--- src/rtl/print_pkg.sv ---
// print_pkg: shared definitions for the print-string syscall engine.
//   state_t           - engine FSM states, also exported on the debug port
//   NUL_CHAR          - string terminator, never emitted
//   SYSCALL_PRINT_STR - syscall number ($v0) the decoder maps onto start
package print_pkg;

   typedef enum logic [1:0] {
      IDLE  = 2'd0,
      FETCH = 2'd1,
      EMIT  = 2'd2,
      DONE  = 2'd3
   } state_t;

   localparam logic [7:0] NUL_CHAR          = 8'h00;
   localparam int         SYSCALL_PRINT_STR = 4;

endpackage

--- src/rtl/byte_lane_select.sv ---
// byte_lane_select: little-endian byte extraction from a 32-bit word.
//   word      in  32  source word
//   off       in  2   byte offset, 0 selects bits 7:0
//   lane_byte out 8   selected byte
// Purely combinational; also intended for the lb/lbu load path.
module byte_lane_select (
   input  logic [31:0] word,
   input  logic [1:0]  off,
   output logic [7:0]  lane_byte
);

   always_comb begin
      lane_byte = word[7:0];
      case (off)
         2'd0:    lane_byte = word[7:0];
         2'd1:    lane_byte = word[15:8];
         2'd2:    lane_byte = word[23:16];
         default: lane_byte = word[31:24];
      endcase
   end

endmodule

--- src/rtl/syscall_print_engine.sv ---
// syscall_print_engine: streams a NUL-terminated string out of data memory.
//   clk, reset   system clock, synchronous active-high reset
//   start, a0    print request strobe and string byte address (taken in IDLE)
//   mem_addr     word-aligned read address, mem_read high only in FETCH
//   mem_rdata    combinational read data for mem_addr
//   char_out     character offered to the sink, qualified by char_valid
//   char_ready   sink accepts char_out in this cycle
//   busy, done   request in progress / one-cycle end-of-request pulse
//   truncated    MAX_LEN characters sent without a NUL; held until next start
//   state_dbg    current FSM state for observation
//
// Character handshake: a character moves on a rising edge where char_valid
// and char_ready are both high. Once char_valid rises, char_out and
// char_valid hold unchanged until that edge; char_ready may toggle freely.
module syscall_print_engine
   import print_pkg::*;
#(
   parameter int MAX_LEN = 4096,
   parameter int ADDR_W  = 32
) (
   input  logic              clk,
   input  logic              reset,
   input  logic              start,
   input  logic [ADDR_W-1:0] a0,
   output logic [ADDR_W-1:0] mem_addr,
   output logic              mem_read,
   input  logic [31:0]       mem_rdata,
   output logic [7:0]        char_out,
   output logic              char_valid,
   input  logic              char_ready,
   output logic              busy,
   output logic              done,
   output logic              truncated,
   output state_t            state_dbg
);

   localparam int CNT_W = $clog2(MAX_LEN + 1);

   state_t            state;
   logic [ADDR_W-3:0] word_addr;
   logic [1:0]        byte_off;
   logic [31:0]       word_buf;
   logic [CNT_W-1:0]  count;

   logic [ADDR_W-3:0] word_addr_inc;
   logic [CNT_W-1:0]  count_inc;
   logic [31:0]       lane_word;
   logic [1:0]        lane_off;
   logic [7:0]        lane_byte;

   assign word_addr_inc = word_addr + {{(ADDR_W-3){1'b0}}, 1'b1};
   assign count_inc     = count + CNT_W'(1);
   assign state_dbg     = state;

   // The lane mux looks one byte ahead so char_out/char_valid can be
   // registered: in FETCH it picks the first byte straight off the memory
   // bus, in EMIT it picks the byte after the one currently offered.
   assign lane_word = (state == FETCH) ? mem_rdata : word_buf;
   assign lane_off  = (state == FETCH) ? byte_off  : byte_off + 2'd1;

   byte_lane_select u_lane (
      .word      (lane_word),
      .off       (lane_off),
      .lane_byte (lane_byte)
   );

   // In EMIT, char_valid is low exactly when the current byte is NUL, so it
   // doubles as the terminator flag.
   always_ff @(posedge clk) begin
      if (reset) begin
         state      <= IDLE;
         word_addr  <= '0;
         byte_off   <= '0;
         word_buf   <= '0;
         count      <= '0;
         mem_addr   <= '0;
         mem_read   <= 1'b0;
         char_out   <= '0;
         char_valid <= 1'b0;
         busy       <= 1'b0;
         done       <= 1'b0;
         truncated  <= 1'b0;
      end else begin
         done <= 1'b0;
         case (state)
            IDLE: begin
               if (start) begin
                  word_addr <= a0[ADDR_W-1:2];
                  byte_off  <= a0[1:0];
                  count     <= '0;
                  truncated <= 1'b0;
                  mem_addr  <= {a0[ADDR_W-1:2], 2'b00};
                  mem_read  <= 1'b1;
                  busy      <= 1'b1;
                  state     <= FETCH;
               end
            end
            FETCH: begin
               word_buf   <= mem_rdata;
               mem_read   <= 1'b0;
               char_out   <= lane_byte;
               char_valid <= (lane_byte != NUL_CHAR);
               state      <= EMIT;
            end
            EMIT: begin
               if (!char_valid) begin
                  done  <= 1'b1;
                  state <= DONE;
               end else if (char_ready) begin
                  count <= count_inc;
                  if (count_inc == CNT_W'(MAX_LEN)) begin
                     truncated  <= 1'b1;
                     char_valid <= 1'b0;
                     done       <= 1'b1;
                     state      <= DONE;
                  end else if (byte_off == 2'd3) begin
                     byte_off   <= 2'd0;
                     word_addr  <= word_addr_inc;
                     mem_addr   <= {word_addr_inc, 2'b00};
                     mem_read   <= 1'b1;
                     char_valid <= 1'b0;
                     state      <= FETCH;
                  end else begin
                     byte_off   <= byte_off + 2'd1;
                     char_out   <= lane_byte;
                     char_valid <= (lane_byte != NUL_CHAR);
                  end
               end
            end
            DONE: begin
               busy  <= 1'b0;
               state <= IDLE;
            end
            default: state <= IDLE;
         endcase
      end
   end

endmodule

--- config.mk ---
export PLATFORM = asap7
export DESIGN_NAME = syscall_print_engine
export DESIGN_NICKNAME = d
export VERILOG_FILES = /design/src/rtl/print_pkg.sv /design/src/rtl/byte_lane_select.sv /design/src/rtl/syscall_print_engine.sv
export SDC_FILE = /design/constraint.sdc
export NUM_CORES = 1
export LEC_CHECK = 0
export ABC_AREA = 1
export BUFFER_PORTS_ARGS = -buffer_cell BUFx2_ASAP7_75t_R
export CAP_MARGIN = 5
export CORE_UTILIZATION = 29
export CORNER = TC
export DETAILED_ROUTE_END_ITERATION = 10
export GPL_ROUTABILITY_DRIVEN = 1
export PLACE_DENSITY = 0.57
export SLEW_MARGIN = 30
export SYNTH_ARGS = -nofsm -noshare
export SYNTH_HDL_FRONTEND = slang
export SYNTH_HIERARCHICAL = 1
export SYNTH_MINIMUM_KEEP_SIZE = 0
export SYNTH_SLANG_ARGS = --single-unit
--- constraint.sdc ---
# times in ps, capacitances in fF
create_clock -name clk -period 510 [get_ports clk]
set_clock_uncertainty 20 [all_clocks]
set_input_delay 76.5 -clock clk [delete_from_list [all_inputs] [get_ports clk]]
set_output_delay 76.5 -clock clk [all_outputs]
set_load 2 [all_outputs]
# Word-level counts from Yosys, hierarchy flattened
# Cells that the tools add are included.
[word_totals] wordCells=104 output_inout_bits=47 in_bits=68 ff_bits=124
[op_classes] bitwise_logic=1 muxes=56 n_addsub=3 eq_ne=16 n_reduce_logical=16
[op_table] operator="$mux 32" count=6
[op_table] operator="$mux 30" count=5
[op_table] operator="$pmux 32 s2" count=1
[op_table] operator="$pmux 30 s2" count=1
[op_table] operator="$mux 13" count=3
[op_table] operator="$mux 8" count=4
[op_table] operator="$add 30x1->30 const B" count=1
[op_table] operator="$pmux 13 s2" count=1
[op_table] operator="$pmux 8 s3" count=1
[op_table] operator="$mux 2" count=11
[op_table] operator="$mux 1" count=16
[op_table] operator="$pmux 8 s2" count=1
[op_table] operator="$reduce_and 5->1" count=3
[op_table] operator="$ne 2x2->1 const B" count=7
[op_table] operator="$add 13x1->13 const B" count=1
[op_table] operator="$eq 13x13->1 const B" count=1
[op_table] operator="$reduce_and 6->1" count=2
[op_table] operator="$eq 2x2->1 const B" count=4
[op_table] operator="$pmux 2 s4" count=1
[op_table] operator="$reduce_bool 8->1" count=1
[op_table] operator="$pmux 1 s2" count=3
[op_table] operator="$reduce_bool 2->1" count=3
[op_table] operator="$eq 2x1->1 const B" count=2
[op_table] operator="$logic_not 2->1" count=2
[op_table] operator="other kinds (11)" count=11

# Logic depth before layout (Yosys ltp)
# Gate-level depths: netlist of run 1.
[depth] ltp_word=10 mapped_depth=14 mapped_depth_nobuf=12

# Modules after synthesis
# The synthesis of run 1 kept the hierarchy.
[modules_own_cells] module="syscall_print_engine" seq_area_each_um2=26.827 instances=1 area_each_um2=79.971 cells_per_inst=675
[modules_own_cells] module="byte_lane_select" seq_area_each_um2=0.000 instances=1 area_each_um2=8.165 cells_per_inst=87

# Worst setup path after synthesis of run 1
# Ideal clock, no wire load.
[synth_timing] path_type="reg-to-reg" startpoint="register state[1] (netlist: state_dbg[1])" endpoint="register char_valid" t_arrival_ps=396.1 slack_ps=72.9 setup_time_ps=21.1 n_path_buf=4 synth_period_minus_slack_ps=437.1 stages_incl_launch_ff=15 required_time_ps=468.9 path_cell_list="DFFHQNx1 INVx5 NOR2x1 BUFx2 BUFx2 XOR2x2 BUFx6f BUFx6f AND3x1 NOR2x1 NAND2x2 OR4x1 NOR2x1 AO221x1 AOI21x1"
[synth_via] elab_chain_cells=10 word_cells_on_any_way=15 cone_classes="eq/ne (4); mux (8); reduce/logical (3)"
[synth_lines] element="start: declaration" line="syscall_print_engine.sv:39" source="state_t state;"
[synth_lines] element="start signal: assignment" line="syscall_print_engine.sv:71" source="state <= IDLE;"
[synth_lines] element="start signal: assignment" line="syscall_print_engine.sv:95" source="state <= FETCH;"
[synth_lines] element="start signal: assignment" line="syscall_print_engine.sv:103" source="state <= EMIT;"
[synth_lines] element="$eq 2x1->1 *" line="syscall_print_engine.sv:59" source="assign lane_off = (state == FETCH) ? byte_off : byte_off + 2'd1;"
[synth_lines] element="$mux 2 *" line="syscall_print_engine.sv:59"
[synth_lines] element="via lane_off[0]" line="syscall_print_engine.sv:48" source="logic [1:0] lane_off;"
[synth_lines] element="$eq 2x2->1 (tied with other cells)" line="byte_lane_select.sv:14" source="case (off)"
[synth_lines] element="$pmux 8 s3 *" line="byte_lane_select.sv:14"
[synth_lines] element="via lane_byte[6]" line="syscall_print_engine.sv:49" source="logic [7:0] lane_byte;"
[synth_lines] element="$reduce_bool 8->1 *" line="syscall_print_engine.sv:102, syscall_print_engine.sv:126"
[synth_lines] element="$mux 1" line="syscall_print_engine.sv:116" source="end else if (byte_off == 2'd3) begin"
[synth_lines] element="$mux 1" line="syscall_print_engine.sv:111" source="if (count_inc == CNT_W'(MAX_LEN)) begin"
[synth_lines] element="$mux 1" line="syscall_print_engine.sv:109" source="end else if (char_ready) begin"
[synth_lines] element="$mux 1" line="syscall_print_engine.sv:106" source="if (!char_valid) begin"
[synth_lines] element="$pmux 1 s2 *" line="syscall_print_engine.sv:85" source="case (state)"
[synth_lines] element="end signal: assignment" line="syscall_print_engine.sv:102" source="char_valid <= (lane_byte != NUL_CHAR);"
[synth_lines] element="end signal: assignment" line="syscall_print_engine.sv:126" source="char_valid <= (lane_byte != NUL_CHAR);"
[synth_lines] element="end: declaration" line="syscall_print_engine.sv:29" source="output logic char_valid,"
# Mark *: on every way through the listed nets, which the timed path passes. The rest lies on a longest branch.
# A chain may end at the register's enable or synchronous reset.

# Final worst setup path of run 1
[layout_timing] startpoint="register state[1] (netlist: state_dbg[1])" endpoint="register mem_addr[31]"
[layout_via] elab_chain_cells=3 word_cells_on_any_way=10 cone_classes="eq/ne (6); mux (1); reduce/logical (3)"
[layout_lines] element="$eq 2x2->1 / $logic_not 2->1 (equally long branches)" line="syscall_print_engine.sv:85"
[layout_lines] element="$ne 2x2->1 (no source line) / $reduce_bool 2->1 (equally long branches)"
[layout_lines] element="$reduce_and 6->1 (no source line)"
[layout_lines] element="end signal: assignment" line="syscall_print_engine.sv:92" source="mem_addr <= {a0[ADDR_W-1:2], 2'b00};"
[layout_lines] element="end signal: assignment" line="syscall_print_engine.sv:119" source="mem_addr <= {word_addr_inc, 2'b00};"
[layout_lines] element="end: declaration" line="syscall_print_engine.sv:25" source="output logic [ADDR_W-1:0] mem_addr,"
# Parallel ways exist; a longest one is shown, timed or not.

==> results of run 1 <==
[layer usage]
layer	vias to the layer above	wire (um)	global-route usage, %
M3	209	851	11.4
M4	77	119	2.04
M5	0	78	1.98
M1	2577	-	-
M6	0	0	0
M2	3173	810	14.2
M7	-	0	0
[flip-flops by register name (all words and copies together) (netlist names)]
name and count:
char_out 8, state_dbg 2, byte_off 2, word_buf 32, char_valid 1, done 1
mem_addr 30, mem_read 1, busy 1, count 13, truncated 1
[synth_stat cells (4+ instances only)]
master	count
AND3x1	24
AND2x2	54
NOR2x1	154
NAND3x1	8
OR3x1	4
OAI21x1	41
NOR3x1	23
AOI211x1	8
NAND2x1	74
DFFHQNx1	92
XOR2x2	10
AOI21x1	41
BUFx2	34
OA21x2	13
AO21x1	64
INVx1	94
BUFx6f	4
[area by class of cell]
cell class                 count  area share [%]
clock buffer                   9           0.919
clock inverter                 7            1.69
inverter                      98            4.59
multi-input combinational    531            53.3
sequential                    92            26.8
tap                          128            3.73
tie                            2          0.0875
timing repair buffer         119            8.89
[worst min-delay path, cell delays in order]
cell,delay (ps)
BUFx2,16
AOI211x1,13
NOR2x1,9
[logic make-up (layout without fill, tap and decap cells)]
group                  count (synthesis)  in the layout  synth area share, %
AND/OR/NAND/NOR                      350            350                 37.7
buffers and inverters                138            233                 9.08
AO/OA/AOI/OAI                        171            171                 20.9
flip-flops                            92             92                 30.4
other                                  1              2               0.0496
XOR/XNOR                              10             10                 1.82
[worst max-delay path by stage]
stage | endpoint | depth (start not counted) | slack [ps]
after CTS | mem_addr[31] | 11 | 62
after global placement | mem_addr[31] | 11 | 66
after floorplan | char_valid | 14 | 73
after detailed placement | mem_addr[31] | 11 | 64
after global routing | mem_addr[31] | 11 | 42
final | mem_addr[31] | 11 | 65
[power groups by stage]
stage | clock [mW] | combinational [mW] | sequential (mW)
after CTS | 0.140 | 0.344 | 0.297
after global placement | 0 | 0.343 | 0.308
after global routing | 0.147 | 0.359 | 0.299
after floorplan | 0 | 0.303 | 0.299
after detailed placement | 0 | 0.343 | 0.307
final | 0.138 | 0.338 | 0.297
[through the flow]
step                      hold slack [ps]  utilization [%]  setup WS [ps]
final                                8.79             33.3           65.0
after detailed placement             38.9             32.4           64.0
after CTS                            6.80             33.3           62.2
after global routing                 4.80             33.3           42.0
after floorplan                      36.7                -           72.9
after global placement               38.6             32.4           66.0
==> metrics.md, run 1 <==
| Metric | Value |
|---|---|
| Antenna Nets Post-Route | `0` |
| Hold WC Path Type | `in -> reg` |
| Min-Delay Startpoint | `a0[12]` |
| Post-synthesis cell area | `a little under 90 um^2` |
| Vias | `6036` |
| Layout cell share with drive strength beyond 1 | `a little over a quarter` |
| Minimum clock period | `445 ps` |
| Number of hold buffers added after cts | `0` |
| CP Capture Type | `register` |
| # setup viols final | `0` |
| DR DRC count | `0` |
| Post-Syn Area per Cell | `0.116 um^2` |
| Pint | `around 0.44 mW` |
| Commonest non-fill, non-tap cells in the layout | `NOR2x1, BUFx2, INVx1, DFFHQNx1, NAND2x1` |
| Delay-heaviest family, CP | `simple AND/OR/NAND/NOR gates` |
| Hold path cells | `3` |
| Yosys reg bits | `92` |
| Pre-Repair DR Iteration Count | `3` |
| Routability Congestion | `0.525` |
| Die outline height | `between 15 and 20 um` |
| CTS H-Tree Depth | `3` |
| Drt first-iter violations | `95` |
| Fin crit share | `between 80% and 90%` |
| Max_cap viols | `0` |
| Seq pwr share | `38.4%` |
| Worst path bufs/invs | `3` |
| HPWL after DPL | `1420 um` |
| Worst slew margin | `between 40% and 50%` |
| Reg-to-Reg End | `mem_addr[31]` |
| Die ar. | `~380 um^2` |
| Sink Count | `92` |
| Area Growth Syn to Fin | `13.5%` |
| Placed cells | `970` |
| Cell taking the most area after synthesis | `DFFHQNx1` |
| Chip Width | `19.4 um` |
| Worst Max-Slew Pin Slew | `184 ps` |
| Global-route wire length before repair | `2940 um` |
| Final Power | `0.773 mW` |
| Port bufs | `roughly 110` |
| Kind of start point of the critical path | `register` |
| Post-route cell area | `100 um^2` |
| Vias in the first global route | `5735` |
| Initial core utilization | `29.3%` |
| Max VDD drop | `0.00222 V` |
| Core area | `300 um^2` |
| Pin count of the biggest net entering global routing | `67` |
| WL per Instance | `1.89 um` |
| Synth cell types | `30` |
| Net Sw Power | `0.335 mW` |
| Switching Fraction | `43.3%` |
| Clock Tree Buf Depth | `2` |
| Critical-path cell list | `INVx5 > NAND2x2 > INVx5 > AND2x4 > NOR2x2 > INVx5 > OAI21x1 > NOR2x2 > NAND2x1 > NOR2x1 > NOR2x1` |
| Ys flop type | `DFFHQNx1` |
| PwrDens | `7730 nW/um^2` |
| Total clock buffers created by CTS | `9` |
| Worst-Skew Late Latency | `71 ps` |
| Critical path's slowest cell | `DFFHQNx1` |
| Crit Path Max Fanout | `36` |
| Ys Warns | `33` |
| Area post-placement | `between 90 and 100 um^2` |
| Crit path from | `state_dbg[1]` |
| Total Routing Usage GR | `about 6.1%` |
| Unrepaired setup endpoints after global routing | `false` |
| Crit path required time | `547 ps` |
| Fmax | `approximately 2200 MHz` |
| Fillers | `1482` |
| TritonCTS clock tree | `built` |
| CP arrival | `482 ps` |
| Commonest non-fill, non-tap cell in the layout | `NOR2x1` |
| Detailed-route wire length | `approximately 1900 um` |
| Non-filler instance count after layout | `~990` |
| Fin. max-slew vios | `0` |
| Synth top area cells | `DFFHQNx1, NOR2x1, NAND2x1` |
| Path type of the worst setup path | `reg -> reg` |
| Final Hold Vio Count | `0` |
| Grt ovf | `0` |
| Cts repair resizes | `0` |
| Status | `finished clean` |
| Post-Route Setup TNS | `0 ps` |
| Multi-input logic area | `53.3 um^2` |
| Top-area cell type share of the netlist area | `30.4%` |
| Row count | `64` |
| Asr flop ratio synth | `0%` |
| Top Ports | `115` |
| Diode count | `0` |
| Setup Buffers After CTS | `0` |
| Post-Syn Instances | `~760` |
| Reg2reg setup slack | `65 ps` |
| Clock Tree Root | `BUFx4` |
| Crit path largest cell delay | `85 ps` |
| Register area share after synthesis | `30.4%` |
| Clock power share | `17.8%` |
| Worst r2r src | `state_dbg[1]` |
| Final #Nets | `approximately 920` |
| Number of cells on the worst reg-to-reg path | `11` |
| Worst Hold End | `mem_addr[12]` |
| Reg clk slew, reported paths | `between 30 and 40 ps` |
| Lkg Pwr | `79.4 nW` |
| Register area | `26.8 um^2` |
| Vias/cell | `6.12` |
| CP most frequent cell | `INVx5` |
| Gate power share | `between 40% and 50%` |
(Power assumes the default switching activity.)
==> run 2: changes to the inputs <==
--- a/config.mk
+++ b/config.mk
@@ -12,6 +12,8 @@
 export CORNER = TC
 export DETAILED_ROUTE_END_ITERATION = 10
 export GPL_ROUTABILITY_DRIVEN = 1
+export HOLD_SLACK_MARGIN = 6.0
+export MAX_ROUTING_LAYER = M5
 export PLACE_DENSITY = 0.57
 export SLEW_MARGIN = 30
 export SYNTH_ARGS = -nofsm -noshare
==> metrics.md, run 2 (synthesis results as in run 1) <==
| Metric | Value |
|---|---|
| Crit Path Max Fanout | `36 (unchanged)` |
| HPWL after DPL | `1430 um (+0.52%)` |
| Placed cells | `970 (unchanged)` |
| Max VDD drop | `0.00197 V (-12%)` |
| M2 Wirelength | `830 um (+2.5%)` |
| Vias/cell | `6.15 (+0.48%)` |
| Post-Route Setup TNS | `0 ps (unchanged)` |
| Top flop regs | `word_buf x32, mem_addr x30, count x13` |
| Vias | `6071 (+0.58%)` |
| Kind of start point of the critical path | `register` |
| M4 routed WL | `107 um (-10%)` |
| Fin crit share | `88.4% (+1.1 points)` |
| Reg clk slew, reported paths | `33 ps (about the same)` |
| Total Routing Usage GR | `7.93% (+1.9 points)` |
| Initial core utilization | `29.3% (unchanged)` |
| CP Capture Type | `register` |
| Worst r2r src | `state_dbg[1]` |
| Die outline height | `19.4 um (unchanged)` |
| Max_cap viols | `0 (unchanged)` |
| DR DRC count | `0 (unchanged)` |
| Setup Buffers After CTS | `0 (unchanged)` |
| WL per Instance | `1.90 um (+0.87%)` |
| Row count | `64 (unchanged)` |
| Pin count of the biggest net entering global routing | `67 (unchanged)` |
| Final #Nets | `922 (+0.11%)` |
| Non-filler instance count after layout | `987 (+0.10%)` |
| Layout cell share with drive strength beyond 1 | `26.4% (+0.086 points)` |
| PwrDens | `8020 nW/um^2 (+3.8%)` |
| Status | `finished clean` |
| Global-route wire length before repair | `2930 um (-0.20%)` |
| Critical path capture point | `mem_addr[31]` |
| Reg2reg setup slack | `59 ps (-6 ps)` |
| Detailed-route wire length | `1880 um (+0.97%)` |
| Crit path from | `state_dbg[1]` |
| Worst Max-Slew Pin Slew | `174 ps (-10.7 ps)` |
| Total clock buffers created by CTS | `9 (unchanged)` |
| DR WL M3 | `859 um (+0.94%)` |
| TritonCTS clock tree | `built` |
| Fin. max-slew vios | `0 (unchanged)` |
| Clock Tree Buf Depth | `2 (unchanged)` |
| Die ar. | `378 um^2 (unchanged)` |
| Worst-Skew Late Latency | `71 ps (about the same)` |
| CTS H-Tree Depth | `3 (unchanged)` |
| Vias in the first global route | `5676 (-1.0%)` |
| CP arrival | `489 ps (+7 ps)` |
| Reg-to-Reg End | `mem_addr[31]` |
| Area Growth Syn to Fin | `14.1%` |
| Minimum clock period | `451 ps (+5.80 ps)` |
| Sink Count | `92 (unchanged)` |
| Max reg flops | `32 (unchanged)` |
| Grt ovf | `0 (unchanged)` |
| Routability Congestion | `0.569 (+8.3%)` |
| Commonest non-fill, non-tap cells in the layout | `NOR2x1, BUFx2, INVx1, DFFHQNx1, NAND2x1` |
| Commonest non-fill, non-tap cell in the layout | `NOR2x1` |
| Top Ports | `115 (unchanged)` |
| Biggest register | `word_buf` |
| Diode count | `0 (unchanged)` |
| Worst slew margin | `45.7% (+3.3 points)` |
| # setup viols final | `0 (unchanged)` |
| Chip Width | `19.4 um (unchanged)` |
| Antenna Nets Post-Route | `0 (unchanged)` |
| Number of cells on the worst reg-to-reg path | `11 (unchanged)` |
| Lkg Pwr | `80.5 nW (+1.4%)` |
| Pre-Repair DR Iteration Count | `2 (-1)` |
| Path type of the worst setup path | `reg -> reg` |
| Cts repair resizes | `0 (unchanged)` |
| Fmax | `2220 MHz (-1.3%)` |
| Clock Tree Root | `BUFx4` |
| Port bufs | `112 (unchanged)` |
| Drt first-iter violations | `104 (+9.5%)` |
| Crit path required time | `548 ps (about the same)` |
| Final Hold Vio Count | `0 (unchanged)` |
| Hold WC Path Type | `in -> reg` |
| Core area | `300 um^2 (unchanged)` |
| Unrepaired setup endpoints after global routing | `false` |
[run 2: layer usage]
| metal | part of all wire (%) | up-vias | global-route usage [%] |
|---|---|---|---|
| M1 | - | 2579 | - |
| M2 | 44 | 3182 | 14.2 |
| M3 | 46 | 226 | 11.7 |
| M4 | 5.7 | 84 | 1.82 |
| M5 | 4.3 | 0 | 2.01 |
| M6 | 0 | 0 | - |
| M7 | 0 | - | - |
[run 2: final cells by class]
type | instances | area (um^2)
clock buffer | 11 | 1.79
clock inverter | 5 | 1.27
fill | 1483 | 200
inverter | 98 | 4.59
multi-input combinational | 531 | 53.3
sequential | 92 | 26.8
tap | 128 | 3.73
tie | 2 | 0.0875
timing repair buffer | 120 | 8.97
[run 2: worst min path at each step]
stage	start	depth (start not counted)	slack, ps	to
after floorplan	mem_addr[4]	1	37	mem_addr[4]
after global placement	mem_addr[4]	1	39	mem_addr[4]
after detailed placement	mem_addr[4]	1	39	mem_addr[4]
after CTS	a0[12]	3	7	mem_addr[12]
after global routing	reset	2	13	state_dbg[1]
final	reset	2	15	state_dbg[1]
[run 2: per-stage QoR]
step / utilization, % / hold slack [ps] / power (mW) / setup slack, ps / instance area (um^2)
2_1_floorplan: - / 36.7 / 0.602 / 72.9 / 88.2
3_3_place_gp: 32.4 / 38.6 / 0.650 / 65.2 / 97.4
3_5_place_dp: 32.4 / 38.5 / 0.650 / 60.8 / 97.4
4_1_cts: 33.4 / 7.03 / 0.814 / 60.0 / 100
5_1_grt: 33.5 / 12.6 / 0.839 / 36.9 / 101
6_report: 33.5 / 14.9 / 0.806 / 59.2 / 101
[run 2: timing repair]
item	4_1_cts	5_1_grt
endpoints found under the setup margin	0	0
hold buffers	0	1
hold endpoints to repair	0	1
[run 2: critical path: stages, from the launching register on]
cell	delay (ps)
DFFHQNx1	85
INVx5	18
NAND2x2	19
INVx5	31
AND2x4	37
NOR2x2	27
INVx5	18
OAI21x1	30
NOR2x2	79
NAND2x1	30
NOR2x1	19
NOR2x1	12
[run 2: where the power goes]
part | internal [mW] | leakage (nW) | switching [mW] | total (mW)
logic | 0.129 | 56.6 | 0.210 | 0.339
clock network | 0.0792 | 3.33 | 0.0911 | 0.170
registers | 0.266 | 20.5 | 0.0316 | 0.297
total | 0.474 | 80.5 | 0.333 | 0.806
==> run 3: changes to the inputs <==
==> constraint.sdc (replaced) <==
# times in ps, capacitances in fF
create_clock -name clk -period 510 [get_ports clk]
set_clock_uncertainty 20 [all_clocks]
set_input_delay 25.5 -clock clk [delete_from_list [all_inputs] [get_ports clk]]
set_output_delay 25.5 -clock clk [all_outputs]
set_load 2 [all_outputs]
==> metrics.md, run 3 (synthesis results as in run 1) <==
| Metric | Value |
|---|---|
| Lkg Pwr | `91.6 nW (+14%)` |
| Critical path capture point | `char_valid` |
| Clock Tree Root | `BUFx4` |
| CP Capture Type | `register` |
| Kind of start point of the critical path | `register` |
| Final #Nets | `1082 (+17%)` |
| Fillers | `1511 (+1.9%)` |
| Fin. max-slew vios | `0 (unchanged)` |
| Clock power share | `18.5% (-2.6 points)` |
| Setup Buffers After CTS | `0 (unchanged)` |
| CTS H-Tree Depth | `3 (unchanged)` |
| Vias/cell | `5.94 (-3.4%)` |
| Reg2reg setup slack | `83 ps (+24 ps)` |
| Grt ovf | `0 (unchanged)` |
| Total Routing Usage GR | `8.56% (+0.63 points)` |
| CP arrival | `461 ps (-28 ps)` |
| Seq pwr share | `36.2% (-0.7 points)` |
| TritonCTS clock tree | `built` |
| PwrDens | `7370 nW/um^2 (-8.1%)` |
| Number of cells on the worst reg-to-reg path | `11 (unchanged)` |
| Total clock buffers created by CTS | `9 (unchanged)` |
| Net Sw Power | `0.335 mW (+0.66%)` |
| Sink Count | `92 (unchanged)` |
| Fin crit share | `83.7% (-4.7 points)` |
| Fmax | `2340 MHz (+5.6%)` |
| Chip Width | `19.4 um (unchanged)` |
| Pre-CTS setup slack | `89.1 ps (+28.3 ps)` |
| Crit path from | `state_dbg[1]` |
| Final worst setup slack | `83.1 ps (+23.9 ps)` |
| Core area | `300 um^2 (unchanged)` |
| Top Ports | `115 (unchanged)` |
| Diode count | `0 (unchanged)` |
| Non-filler instance count after layout | `1147 (+16%)` |
| Gate power share | `45.3% (+3.3 points)` |
| Die outline height | `19.4 um (unchanged)` |
| Path type of the worst setup path | `reg -> reg` |
| Detailed-route wire length | `2010 um (+7.0%)` |
| Commonest non-fill, non-tap cells in the layout | `BUFx2, NOR2x1, INVx1, DFFHQNx1, NAND2x1` |
| Antenna Nets Post-Route | `0 (unchanged)` |
| WL per Instance | `1.75 um (-7.9%)` |
| Pre-Repair DR Iteration Count | `4 (+2)` |
| Minimum clock period | `427 ps (-23.9 ps)` |
| Worst-Skew Late Latency | `69 ps (-2 ps)` |
| Vias in the first global route | `6683 (+18%)` |
| Die ar. | `378 um^2 (unchanged)` |
| Status | `finished clean` |
| Pint | `0.486 mW (+2.6%)` |
| Routability Congestion | `0.576 (+1.2%)` |
| Worst Max-Slew Pin Slew | `185 ps (+11.5 ps)` |
| Drt first-iter violations | `99 (-4.8%)` |
| Layout cell share with drive strength beyond 1 | `38.0% (+12 points)` |
| Crit Path Max Fanout | `15 (-58%)` |
| Biggest register | `word_buf` |
| Vias | `6814 (+12%)` |
| Max reg flops | `32 (unchanged)` |
| Top flop regs | `word_buf x32, mem_addr x30, count x13` |
| Max_cap viols | `0 (unchanged)` |
| Reg clk slew, reported paths | `29 ps (-4 ps)` |
| HPWL after DPL | `1460 um (+1.8%)` |
| # setup viols final | `0 (unchanged)` |
| Final Power | `0.821 mW (+1.8%)` |
| Placed cells | `971 (+0.10%)` |
| Cts repair resizes | `0 (unchanged)` |
| Reg-to-Reg End | `char_valid` |
| DR DRC count | `0 (unchanged)` |
| Crit path required time | `544 ps (-4 ps)` |
| Port bufs | `112 (unchanged)` |
| Clock Tree Buf Depth | `2 (unchanged)` |
| Commonest non-fill, non-tap cell in the layout | `BUFx2` |
| Worst slew margin | `42.1% (-3.6 points)` |
| Post-Route Setup TNS | `0 ps (unchanged)` |
| Max VDD drop | `0.00194 V (-1.3%)` |
| Row count | `64 (unchanged)` |
| Layout Utilization | `37.1% (+3.6 points)` |
| Hold WC Path Type | `in -> reg` |
| Initial core utilization | `29.3% (unchanged)` |
| Area Growth Syn to Fin | `26.4%` |
| Worst r2r src | `state_dbg[1]` |
| Pin count of the biggest net entering global routing | `67 (unchanged)` |
| Unrepaired setup endpoints after global routing | `false` |
| Final Hold Vio Count | `0 (unchanged)` |
| Switching Fraction | `40.8% (-0.46 points)` |
| Global-route wire length before repair | `3230 um (+10%)` |
## run 3: worst min path at each step
stage                        startpoint      endpoint  slack, ps  depth (start not counted)
final                     mem_rdata[20]  word_buf[20]         10                          5
after global routing      mem_rdata[28]  word_buf[28]          7                          5
after floorplan                  a0[12]  mem_addr[12]         17                          2
after global placement           a0[12]  mem_addr[12]         36                          3
after CTS                 mem_rdata[28]  word_buf[28]          6                          5
after detailed placement         a0[12]  mem_addr[12]         35                          3
## run 3: layout make-up
class                   instances  area (um^2)  area share [%]
multi-input cells             531         53.3            47.8
flip-flops and latches         92         26.8            24.1
repair buffers                280         20.6            18.5
inverters                      98         4.59            4.12
well taps                     128         3.73            3.35
clock buffers                  12         1.68            1.51
clock inverters                 4        0.642           0.576
tie cells                       2       0.0875          0.0785
## run 3: timing repair
| action | CTS | global route |
|---|---|---|
| hold buffers | 157 | 3 |
| endpoints found under the setup margin | 0 | 0 |
| hold endpoints to repair | 72 | 4 |
## run 3: through the flow
step,hold slack (ps),cell area (um^2)
after global placement,35.6,97.4
after detailed placement,35.1,97.4
final,9.75,111
after floorplan,16.6,88.2
after global routing,6.57,111
after CTS,6.16,111
## run 3: layer usage
| layer | track usage (%) | wire length [um] |
|---|---|---|
| M3 | 13.3 | 959 |
| M4 | 1.50 | 100 |
| M5 | 2.07 | 81 |
| M2 | 15.0 | 868 |
| M7 | - | 0 |
| M6 | - | 0 |
## run 3: power groups by stage
| stage | sequential [mW] | clock, mW | combinational [mW] |
|---|---|---|---|
| final | 0.297 | 0.152 | 0.372 |
| after global routing | 0.300 | 0.160 | 0.392 |
| after detailed placement | 0.307 | 0 | 0.345 |
| after global placement | 0.307 | 0 | 0.345 |
| after CTS | 0.297 | 0.154 | 0.375 |
| after floorplan | 0.299 | 0 | 0.303 |
## run 3: worst max-delay path, cell delays in order (launching register included)
cell	delay, ps
DFFHQNx1	82
INVx5	21
NOR2x1	19
XOR2x2	74
BUFx3	49
AND3x1	33
NOR2x1	14
NAND2x1	15
OR4x1	23
NOR2x1	13
AO221x1	32
AOI21x1	14
